## src/rtl/delay_sweep_seq.sv

```systemverilog
// Delay sweep sequencer: steps the pulse-generator delay once per point, after a set number of shots.
// Registered outputs update on the edge that samples start/cycle_start/stop; no backpressure; optional SWEEP_REPEAT_EN.
`timescale 1ns/1ps
module delay_sweep_seq #(
    parameter int PTS_W = 16
) (
    input  logic             clk_pll,
    input  logic             reset,
    input  logic             start,
    input  logic             stop,
    input  logic             cycle_start,
    input  logic [31:0]      base_delay,
    input  logic [31:0]      delay_step,
    input  logic [PTS_W-1:0] num_points,
    input  logic [PTS_W-1:0] shots,
`ifdef SWEEP_REPEAT_EN
    input  logic             repeat_req,
`endif
    output logic [31:0]      delay_out,
    output logic [PTS_W-1:0] point_idx,
    output logic [PTS_W-1:0] shot_idx,
    output logic             busy,
    output logic             point_done,
    output logic             done,
    output logic             sweep_err
);

    typedef enum logic [1:0] {S_IDLE, S_ARM, S_RUN, S_DONE} state_t;

    localparam logic [PTS_W-1:0] ONE = {{(PTS_W-1){1'b0}}, 1'b1};

    state_t            r_state;
    state_t            w_next;
    logic [31:0]       r_base;
    logic [31:0]       r_step;
    logic [31:0]       r_delay;
    logic [PTS_W-1:0]  r_num_points;
    logic [PTS_W-1:0]  r_shots;
    logic [PTS_W-1:0]  r_point_idx;
    logic [PTS_W-1:0]  r_shot_idx;
    logic              r_point_done;
    logic              r_done;
    logic              r_err;

    logic              w_load;
    logic              w_err_set;
    logic              w_arm_go;
    logic              w_shot_inc;
    logic              w_pt_adv;
    logic              w_pt_last;
    logic              w_rpt;
    logic              w_last_shot;
    logic              w_last_point;
    logic              w_bad_params;
    logic [32:0]       w_sum;

`ifdef SWEEP_REPEAT_EN
    assign w_rpt = repeat_req;
`else
    assign w_rpt = 1'b0;
`endif

    assign w_sum        = {1'b0, r_delay} + {1'b0, r_step};
    assign w_last_shot  = (r_shot_idx == r_shots - ONE);
    assign w_last_point = (r_point_idx == r_num_points - ONE);
    assign w_bad_params = (num_points == '0) || (shots == '0);

    always_ff @(posedge clk_pll or negedge reset) begin
        if (!reset) begin
            r_state <= S_IDLE;
        end else begin
            r_state <= w_next;
        end
    end

    // stop outranks everything, including a simultaneous start or point completion
    always_comb begin
        w_next     = r_state;
        w_load     = 1'b0;
        w_err_set  = 1'b0;
        w_arm_go   = 1'b0;
        w_shot_inc = 1'b0;
        w_pt_adv   = 1'b0;
        w_pt_last  = 1'b0;
        if (stop) begin
            w_next = S_IDLE;
        end else begin
            case (r_state)
                S_IDLE: begin
                    if (start) begin
                        if (w_bad_params) begin
                            w_err_set = 1'b1;
                        end else begin
                            w_load = 1'b1;
                            w_next = S_ARM;
                        end
                    end
                end
                S_ARM: begin
                    if (cycle_start) begin
                        w_arm_go = 1'b1;
                        w_next   = S_RUN;
                    end
                end
                S_RUN: begin
                    if (cycle_start) begin
                        if (!w_last_shot) begin
                            w_shot_inc = 1'b1;
                        end else if (!w_last_point) begin
                            w_pt_adv = 1'b1;
                        end else begin
                            w_pt_last = 1'b1;
                            w_next    = w_rpt ? S_RUN : S_DONE;
                        end
                    end
                end
                S_DONE: begin
                    w_next = S_IDLE;
                end
                default: begin
                    w_next = S_IDLE;
                end
            endcase
        end
    end

    always_ff @(posedge clk_pll or negedge reset) begin
        if (!reset) begin
            r_base       <= '0;
            r_step       <= '0;
            r_delay      <= '0;
            r_num_points <= '0;
            r_shots      <= '0;
            r_point_idx  <= '0;
            r_shot_idx   <= '0;
            r_point_done <= 1'b0;
            r_done       <= 1'b0;
            r_err        <= 1'b0;
        end else begin
            r_point_done <= 1'b0;
            r_done       <= 1'b0;
            if (w_err_set) begin
                r_err <= 1'b1;
            end
            if (w_load) begin
                r_base       <= base_delay;
                r_step       <= delay_step;
                r_num_points <= num_points;
                r_shots      <= shots;
                r_delay      <= base_delay;
                r_point_idx  <= '0;
                r_shot_idx   <= '0;
                r_err        <= 1'b0;
            end
            if (w_arm_go) begin
                r_shot_idx <= '0;
            end
            if (w_shot_inc) begin
                r_shot_idx <= r_shot_idx + ONE;
            end
            // delay moves on the completing edge so it settles before the next counter-0
            if (w_pt_adv) begin
                r_point_done <= 1'b1;
                r_shot_idx   <= '0;
                r_point_idx  <= r_point_idx + ONE;
                if (w_sum[32]) begin
                    r_delay <= 32'hFFFF_FFFF;
                    r_err   <= 1'b1;
                end else begin
                    r_delay <= w_sum[31:0];
                end
            end
            if (w_pt_last) begin
                r_point_done <= 1'b1;
                r_done       <= 1'b1;
                r_shot_idx   <= '0;
                if (w_rpt) begin
                    r_delay     <= r_base;
                    r_point_idx <= '0;
                end
            end
        end
    end

    assign delay_out  = r_delay;
    assign point_idx  = r_point_idx;
    assign shot_idx   = r_shot_idx;
    assign busy       = (r_state == S_ARM) || (r_state == S_RUN);
    assign point_done = r_point_done;
    assign done       = r_done;
    assign sweep_err  = r_err;

endmodule

```

## config.mk

```make
export PLATFORM = asap7
export DESIGN_NAME = delay_sweep_seq
export DESIGN_NICKNAME = d
export VERILOG_FILES = /design/src/rtl/delay_sweep_seq.sv
export SDC_FILE = /design/constraint.sdc
export NUM_CORES = 1
export LEC_CHECK = 0
export BUFFER_PORTS_ARGS = -buffer_cell BUFx2_ASAP7_75t_R
export CORE_MARGIN = 0.5
export CORE_UTILIZATION = 45
export CORNER = TC
export DETAILED_ROUTE_END_ITERATION = 16
export GPL_TIMING_DRIVEN = 1
export PLACE_DENSITY = 0.73
export SKIP_LAST_GASP = 1
export SLEW_MARGIN = 20
export SYNTH_ARGS = -nofsm -noshare
export SYNTH_HDL_FRONTEND = slang
export SYNTH_SLANG_ARGS = --single-unit
```

## constraint.sdc

```tcl
# times in ps, capacitances in fF
create_clock -name clk_pll -period 994 [get_ports clk_pll]
set_clock_uncertainty 15 [all_clocks]
set_input_delay 198.8 -clock clk_pll [delete_from_list [all_inputs] [get_ports clk_pll]]
set_output_delay 198.8 -clock clk_pll [all_outputs]
set_load 2 [all_outputs]
```

==> Flow_metrics.wiki, run 1 <==
{| class="wikitable"
! Metric !! Value
|-
| Run status || finished clean
|-
| Clock latency of the later-clocked register in the worst-skew pair || about 88 ps
|-
| Number of primary I/O pins || 169
|-
| # rows || 66
|-
| Final layout net count || about 1,500
|-
| Routability Congestion || just under 0.6
|-
| Detailed-placement wirelength estimate || ~2500 microns
|-
| Max Clk Rate || between 1500 and 2000 MHz
|-
| Min cycle time layout || ~590 ps
|-
| Initial Util || 0.460
|-
| Die width || ~19 microns
|-
| Setup repair after global routing missed its margin || false
|-
| Diode insertion count for antenna repair || 0
|-
| Power density normalized to cell area || about 4000 nW/um^2
|-
| Register bit count reported by yosys || 133
|-
| WS Path Type || flip-flop to flip-flop
|-
| Ratio of cells with drive above 1 in the final layout || 0.370
|-
| Mapped Avg Cell Area || 0.134 sq um
|-
| Cell count after synthesis || 1,106
|-
| DRC violation count after routing || 0
|-
| Total Routed Length || roughly 3300 microns
|-
| Final hold violation count || 0
|-
| Worst ir drop on vdd || ~0.0013 V
|-
| Per-cell via count in the routed design || around 7.4
|-
| CTS clk-pin slew, worst paths || around 16 ps
|-
| Total Neg Setup Slack || 0 ps
|-
| Critical path data arrival time || 637 ps
|-
| Crit path capture type || flip-flop
|-
| Leak Pwr || between 100 and 150 nW
|-
| Summed instance area of the synthesized netlist || between 100 and 150 sq um
|-
| Via count || between 10,000 and 15,000
|-
| Initial DRC count || 313
|-
| Core Util, Final || 0.536
|-
| CTS sink count || roughly 130
|-
| H-tree levels || 4
|-
| Aggregate global-route resource usage || 0.109
|-
| Remaining Overflow, GRT || 0
|-
| Floorplan die area || around 370 sq um
|-
| Pin slew with the least headroom to its limit || around 210 ps
|-
| Routed Antenna Nets || 0
|-
| # setup viols final || 0
|-
| Required time worst endpoint || around 1000 ps
|-
| Port bufs || ~170
|-
| Overall power || 0.681 mW
|-
| Post-detailed-placement cell area || 166 sq um
|-
| Maximum fanout encountered on the critical timing path || 17
|-
| Hold crit path type || flip-flop to flip-flop
|-
| Area of the core || roughly 320 sq um
|-
| Number of CTS-inserted buffers || 17
|-
| TritonCTS clock tree || built
|-
| Headroom to the max-slew limit || 0.340
|-
| Portion of the post-synthesis area used by sequential elements || 0.341
|-
| Maximum root-to-sink buffer count || 2
|-
| Crit path launch type || flip-flop
|-
| Max-cap violations || 0
|-
| Vias in the first global route || roughly 10,000
|-
| Yosys warnings || 1
|-
| Relative area change from synthesis to final layout || 16.4%
|-
| Design Area, Final || approximately 170 sq um
|-
| Setup Fix Bufs, Post-CTS || 0
|-
| Number of gates given a new drive strength after cts || 0
|-
| Count of pins over their slew limit || 0
|-
| Flip-flop cell with the highest count after synthesis || DFFASRHQNx1
|-
| Root cell of the clock tree || BUFx4
|-
| Synth async-reset ratio || 1.00
|-
| Die H || 19.1 microns
|-
| Hold_buf cts || 0
|-
| Number of distinct library cells after synthesis || 46
|-
| First-pass GRT wire length || slightly above 5000 microns
|-
| Fraction of the cycle the final worst path needs || 0.592
|-
| Final routed wire length divided by cell count || 2.14 microns
|-
| Drt pass-1 iters || 4
|-
| Pin count of the biggest net entering global routing || 79
|}
worst paths after layout:
kind                                           start                        end  slack, ps  depth (start not counted)
max                           r_shots[0]$_DFFE_PN0P_  delay_out[28]$_DFFE_PN0P_        406                         10
min                        point_idx[15]$_DFFE_PN0P_  point_idx[15]$_DFFE_PN0P_         48                          1
max reg2reg                   r_shots[0]$_DFFE_PN0P_  delay_out[28]$_DFFE_PN0P_        406                         10
min reg2reg                point_idx[15]$_DFFE_PN0P_  point_idx[15]$_DFFE_PN0P_         48                          1
max in group asynchronous                      reset  delay_out[20]$_DFFE_PN0P_        713                          2
min in group asynchronous                      reset   shot_idx[13]$_DFFE_PN0P_        108                          1
kinds of logic after synthesis:
family	share of synthesized area
and+or+nand+nor	0.231
xor gates and xnor gates	0.106
DFF	0.341
buffers and inverters	0.0627
AOI/OAI and AO/OA	0.233
adders and majority gates	0.0262
other	0.000296
routing by layer:
layer	global-route usage	up-vias	routed length (microns)
M1	-	4261	-
M2	0.260	6232	1260
M3	0.217	671	1580
M4	0.0301	119	337
M5	0.0261	0	81
M6	0	0	0
M7	0	-	0
synthesized netlist by cell type, drive strengths merged (7+ instances only):
cell type | n | area (sq um)
BUF | 50 | 4.10
OA21 | 43 | 4.39
XOR2 | 57 | 9.14
AND4 | 25 | 2.61
OR4 | 18 | 1.84
NOR2 | 72 | 6.30
OR3 | 36 | 3.15
AOI211 | 7 | 1.22
AND5 | 11 | 1.28
INV | 118 | 5.18
OA211 | 16 | 1.87
NAND3 | 10 | 1.60
MAJ | 28 | 3.67
AND2 | 49 | 4.34
NAND2 | 46 | 4.08
DFFASRHQN | 133 | 50.4
AO32 | 12 | 1.40
AO21 | 146 | 12.8
OAI21 | 39 | 4.55
XNOR2 | 41 | 6.58
OR2 | 46 | 4.02
AND3 | 40 | 3.50
AO221 | 20 | 2.97
OA22 | 8 | 1.17
where the power goes:
group | switching, mW | internal [mW]
combinational | 0.141 | 0.170
clock | 0.0685 | 0.103
sequential | 0.0439 | 0.154
per-stage QoR:
stage | setup WS (ps) | std cells | hold WS, ps
CTS | 407 | 1525 | 47.9
finish | 406 | 1526 | 47.6
global route | 386 | 1526 | 49.7
floorplan | 459 | 1238 | 44.8
detailed placement | 346 | 1493 | 48.3
global placement | 352 | 1493 | 48.1
cell usage in the layout, fill, tap and decap left out, types with 6 or more instances in the layout:
master,synthesis,final
AND3x1,40,40
NOR3x1,6,6
OA22x2,8,8
BUFx2,37,168
OR4x1,18,18
NAND3x1,10,10
XOR2x2,57,57
AO32x1,12,12
OA211x2,16,16
AO21x1,146,146
OR2x2,46,46
AND5x1,11,11
AND2x2,48,48
AOI211x1,7,7
AO221x1,16,16
OA21x2,43,43
NOR2x1,72,72
NAND2x1,45,45
AND4x1,21,21
XNOR2x2,41,41
MAJx2,28,28
BUFx10,0,22
OR3x1,36,36
DFFASRHQNx1,133,133
TIEHIx1,1,133
INVx1,117,117
OAI21x1,39,39
state kept, by name, indices dropped and copies added, names as in the netlist:
register and flops:
point_idx 16, point_done 1, delay_out 32, sweep_err 1
done 1, r_num_points 16, r_step 32, shot_idx 16
r_state 2, r_shots 16
layout make-up:
cell class	count	area, sq um
fillers	1755	149
multi-input cells	804	88.2
flip-flops and latches	133	50.4
repair buffers	174	13.2
tie cells	133	5.82
inverters	118	5.18
clock buffers	25	4.84
well taps	132	3.85
clock inverters	7	0.656
critical path, stage by stage, from the launching register on:
cell and delay (ps):
DFFASRHQNx1 78, AND4x2 66, AND4x2 42, XNOR2x2 38
AOI211x1 14, AND4x1 35, AND3x1 65, AO21x1 84
BUFx3 61, OA21x2 31, OA211x2 25
(Power assumes the default switching activity.)
==> inputs of run 2 (changes only) <==
- PLACE_DENSITY: 0.73 -> 0.75
- clock period: 994 -> 505 ps (I/O delays scaled with it)
==> run 2 against run 1 <==
Setup slack lost 390 ps. Maximum frequency grew 20%. Global-route usage increased by 0.26 points. Critical path type unchanged. Largest power group unchanged.
==> Flow_metrics.wiki, run 2 (synthesis gave the netlist of run 1 again) <==
{| class="wikitable"
! Metric !! Value
|-
| Run status || finished clean
|-
| Pin count of the biggest net entering global routing || 91 (+15%)
|-
| Design Area, Final || 174 sq um (+0.96%)
|-
| Headroom to the max-slew limit || 0.273 (-0.0665)
|-
| Leak Pwr || 125 nW (+1.7%)
|-
| Cell-internal power || 0.809 mW (+89%)
|-
| H-tree levels || 4 (unchanged)
|-
| Crit-path max cell delay || 67 ps (-17 ps)
|-
| Critical-path cell list || AND4x2, AND4x2, XNOR2x2, AOI211x1, AND4x1, AND3x1, AO21x1, BUFx6f, OA21x2, OA211x2
|-
| Diode insertion count for antenna repair || 0 (unchanged)
|-
| TritonCTS clock tree || built
|-
| Fill count || 1,733 (-1.3%)
|-
| Min cycle time layout || 491 ps (-96.8 ps)
|-
| R2r startpoint || r_shots[1]$_DFFE_PN0P_
|-
| Worst ir drop on vdd || 0.00296 V (+120%)
|-
| Relative area change from synthesis to final layout || 17.5%
|-
| Root cell of the clock tree || BUFx4
|-
| Switching Share || 0.387 (+0.0150)
|-
| DRC violation count after routing || 0 (unchanged)
|-
| Worst setup path start || r_shots[1]$_DFFE_PN0P_
|-
| WS Path Type || flip-flop to flip-flop
|-
| Endpoint of the lowest-slack register-to-register path || delay_out[28]$_DFFE_PN0P_
|-
| Die width || 19.1 microns (unchanged)
|-
| Minimum setup slack after placement || 20.0 ps (-326 ps)
|-
| Initial Util || 0.460 (unchanged)
|-
| Via count || 11,487 (+1.8%)
|-
| Final routed wire length divided by cell count || 2.15 microns (+0.51%)
|-
| Maximum root-to-sink buffer count || 2 (unchanged)
|-
| Max-cap violations || 0 (unchanged)
|-
| Maximum fanout encountered on the critical timing path || 13 (-4)
|-
| Hold crit path type || input pin to async pin
|-
| Port bufs || 168 (unchanged)
|-
| Fraction of the cycle the final worst path needs || 0.973 (+0.381)
|-
| Required time worst endpoint || 555 ps (-488 ps)
|-
| Critical path data arrival time || 542 ps (-96 ps)
|-
| CTS sink count || 133 (unchanged)
|-
| First-pass GRT wire length || 5240 microns (+2.9%)
|-
| Final WS setup || 13.5 ps (-392 ps)
|-
| Vias in the first global route || 10,605 (+2.4%)
|-
| Clock latency of the later-clocked register in the worst-skew pair || 86 ps (about the same)
|-
| Count of pins over their slew limit || 0 (unchanged)
|-
| Remaining Overflow, GRT || 0 (unchanged)
|-
| Total Neg Setup Slack || 0 ps (unchanged)
|-
| Final hold violation count || 0 (unchanged)
|-
| Number of buffer and inverter instances along the worst setup path || 1 (unchanged)
|-
| Most common cell after layout, fill and taps aside || BUFx2
|-
| Critical path's top delay family || simple AND/OR/NAND/NOR gates
|-
| Post-Route Hold Slack || 12.4 ps (-35.3 ps)
|-
| Hold_buf cts || 0 (unchanged)
|-
| Cell type with the highest occurrence count on the critical path || AND4x2
|-
| Total Routed Length || 3330 microns (+2.0%)
|-
| # rows || 66 (unchanged)
|-
| Power density normalized to cell area || 7600 nW/um^2 (+92%)
|-
| Routability Congestion || 0.563 (-2.7%)
|-
| Crit path capture type || flip-flop
|-
| Per-cell via count in the routed design || 7.42 (+0.36%)
|-
| # setup viols final || 0 (unchanged)
|-
| Number of gates given a new drive strength after cts || 0 (unchanged)
|-
| Area of the core || 321 sq um (unchanged)
|-
| Max Clk Rate || 2030 MHz (+20%)
|-
| R2R cell count || 10 (unchanged)
|-
| Detailed-placement wirelength estimate || 2540 microns (+3.2%)
|-
| Drt pass-1 iters || 4 (unchanged)
|-
| CP max-delay cell || DFFASRHQNx1
|-
| Ratio of cells with drive above 1 in the final layout || 0.380 (+0.00979)
|-
| Initial DRC count || 338 (+8.0%)
|-
| Power spent charging and discharging nets || 0.512 mW (+100%)
|-
| Number of CTS-inserted buffers || 17 (unchanged)
|-
| Setup repair after global routing missed its margin || false
|-
| Setup Fix Bufs, Post-CTS || 0 (unchanged)
|-
| Floorplan die area || 366 sq um (unchanged)
|-
| Aggregate global-route resource usage || 0.111 (+0.00263)
|-
| Crit path launch type || flip-flop
|-
| Routed Antenna Nets || 0 (unchanged)
|-
| Number of primary I/O pins || 169 (unchanged)
|-
| Slack of the worst reg-to-reg path || 14 ps (-392 ps)
|-
| Most used cells in the layout excluding fill and tap cells || BUFx2 (167), AO21x1 (146), DFFASRHQNx1 (133), TIEHIx1 (133), INVx1 (117)
|-
| Final layout net count || 1,505 (+1.5%)
|-
| Post-detailed-placement cell area || 168 sq um (+1.4%)
|-
| Flop pwr share || 0.291 (about the same)
|-
| Core Util, Final || 0.541 (+0.00513)
|-
| Die H || 19.1 microns (unchanged)
|-
| Pin slew with the least headroom to its limit || 233 ps (+21.3 ps)
|-
| Relative contribution of the clock network to total power || 0.235 (-0.018)
|-
| Combinational share of power || 0.475 (+0.018)
|-
| CTS clk-pin slew, worst paths || 16 ps (about the same)
|}
==> run 2: changes by cell type in the layout (fill, tap and decap cells not counted), sizes merged <==
cell and delta:
BUF +16, CKINVDC +2, INV +4
==> run 2: through the flow <==
step | power [mW] | instances
final | 1.32 | 1548
after global routing | 1.37 | 1548
after CTS | 1.32 | 1548
after detailed placement | 1.01 | 1516
after global placement | 1.01 | 1516
after floorplan | 0.914 | 1238
==> run 2: worst max-delay path by stage <==
stage | slack (ps) | depth (start not counted) | end
6_report | 14 | 10 | delay_out[28]$_DFFE_PN0P_
5_1_grt | 1 | 11 | delay_out[28]$_DFFE_PN0P_
4_1_cts | 15 | 10 | delay_out[28]$_DFFE_PN0P_
3_5_place_dp | 20 | 10 | delay_out[28]$_DFFE_PN0P_
3_3_place_gp | 29 | 11 | delay_out[6]$_DFFE_PN0P_
2_1_floorplan | 41 | 13 | delay_out[15]$_DFFE_PN0P_
==> run 2: worst register-to-register path, stage delays in order (launching register included) <==
cell and delay (ps):
DFFASRHQNx1 67, AND4x2 64, AND4x2 43, XNOR2x2 38
AOI211x1 15, AND4x1 36, AND3x1 52, AO21x1 54
BUFx6f 38, OA21x2 26, OA211x2 25
==> run 2: power by group through the flow <==
stage	Clock, mW	Sequential [mW]	Combinational [mW]
after floorplan	0	0.370	0.545
after global placement	0	0.388	0.620
after detailed placement	0	0.389	0.623
after CTS	0.312	0.384	0.626
after global routing	0.324	0.389	0.655
final	0.310	0.384	0.627
==> run 2: layout make-up <==
type                       instances  area, sq um  share of cell area
inverter                         118         5.18              0.0298
timing repair buffer             196         15.0              0.0864
tie                              133         5.82              0.0335
multi-input combinational        804         88.2               0.507
tap                              132         3.85              0.0221
sequential                       133         50.4               0.290
clock inverter                    13         1.59             0.00915
clock buffer                      19         3.75              0.0216
==> run 2: metal layers <==
metal | vias to the layer above | GRT usage | routed length, microns | share of wire
M7 | - | 0 | 0 | 0
M6 | 0 | 0 | 0 | 0
M4 | 119 | 0.0256 | 321 | 0.097
M2 | 6334 | 0.269 | 1280 | 0.38
M1 | 4305 | - | - | -
M3 | 729 | 0.226 | 1640 | 0.49
M5 | 0 | 0.0235 | 82 | 0.025
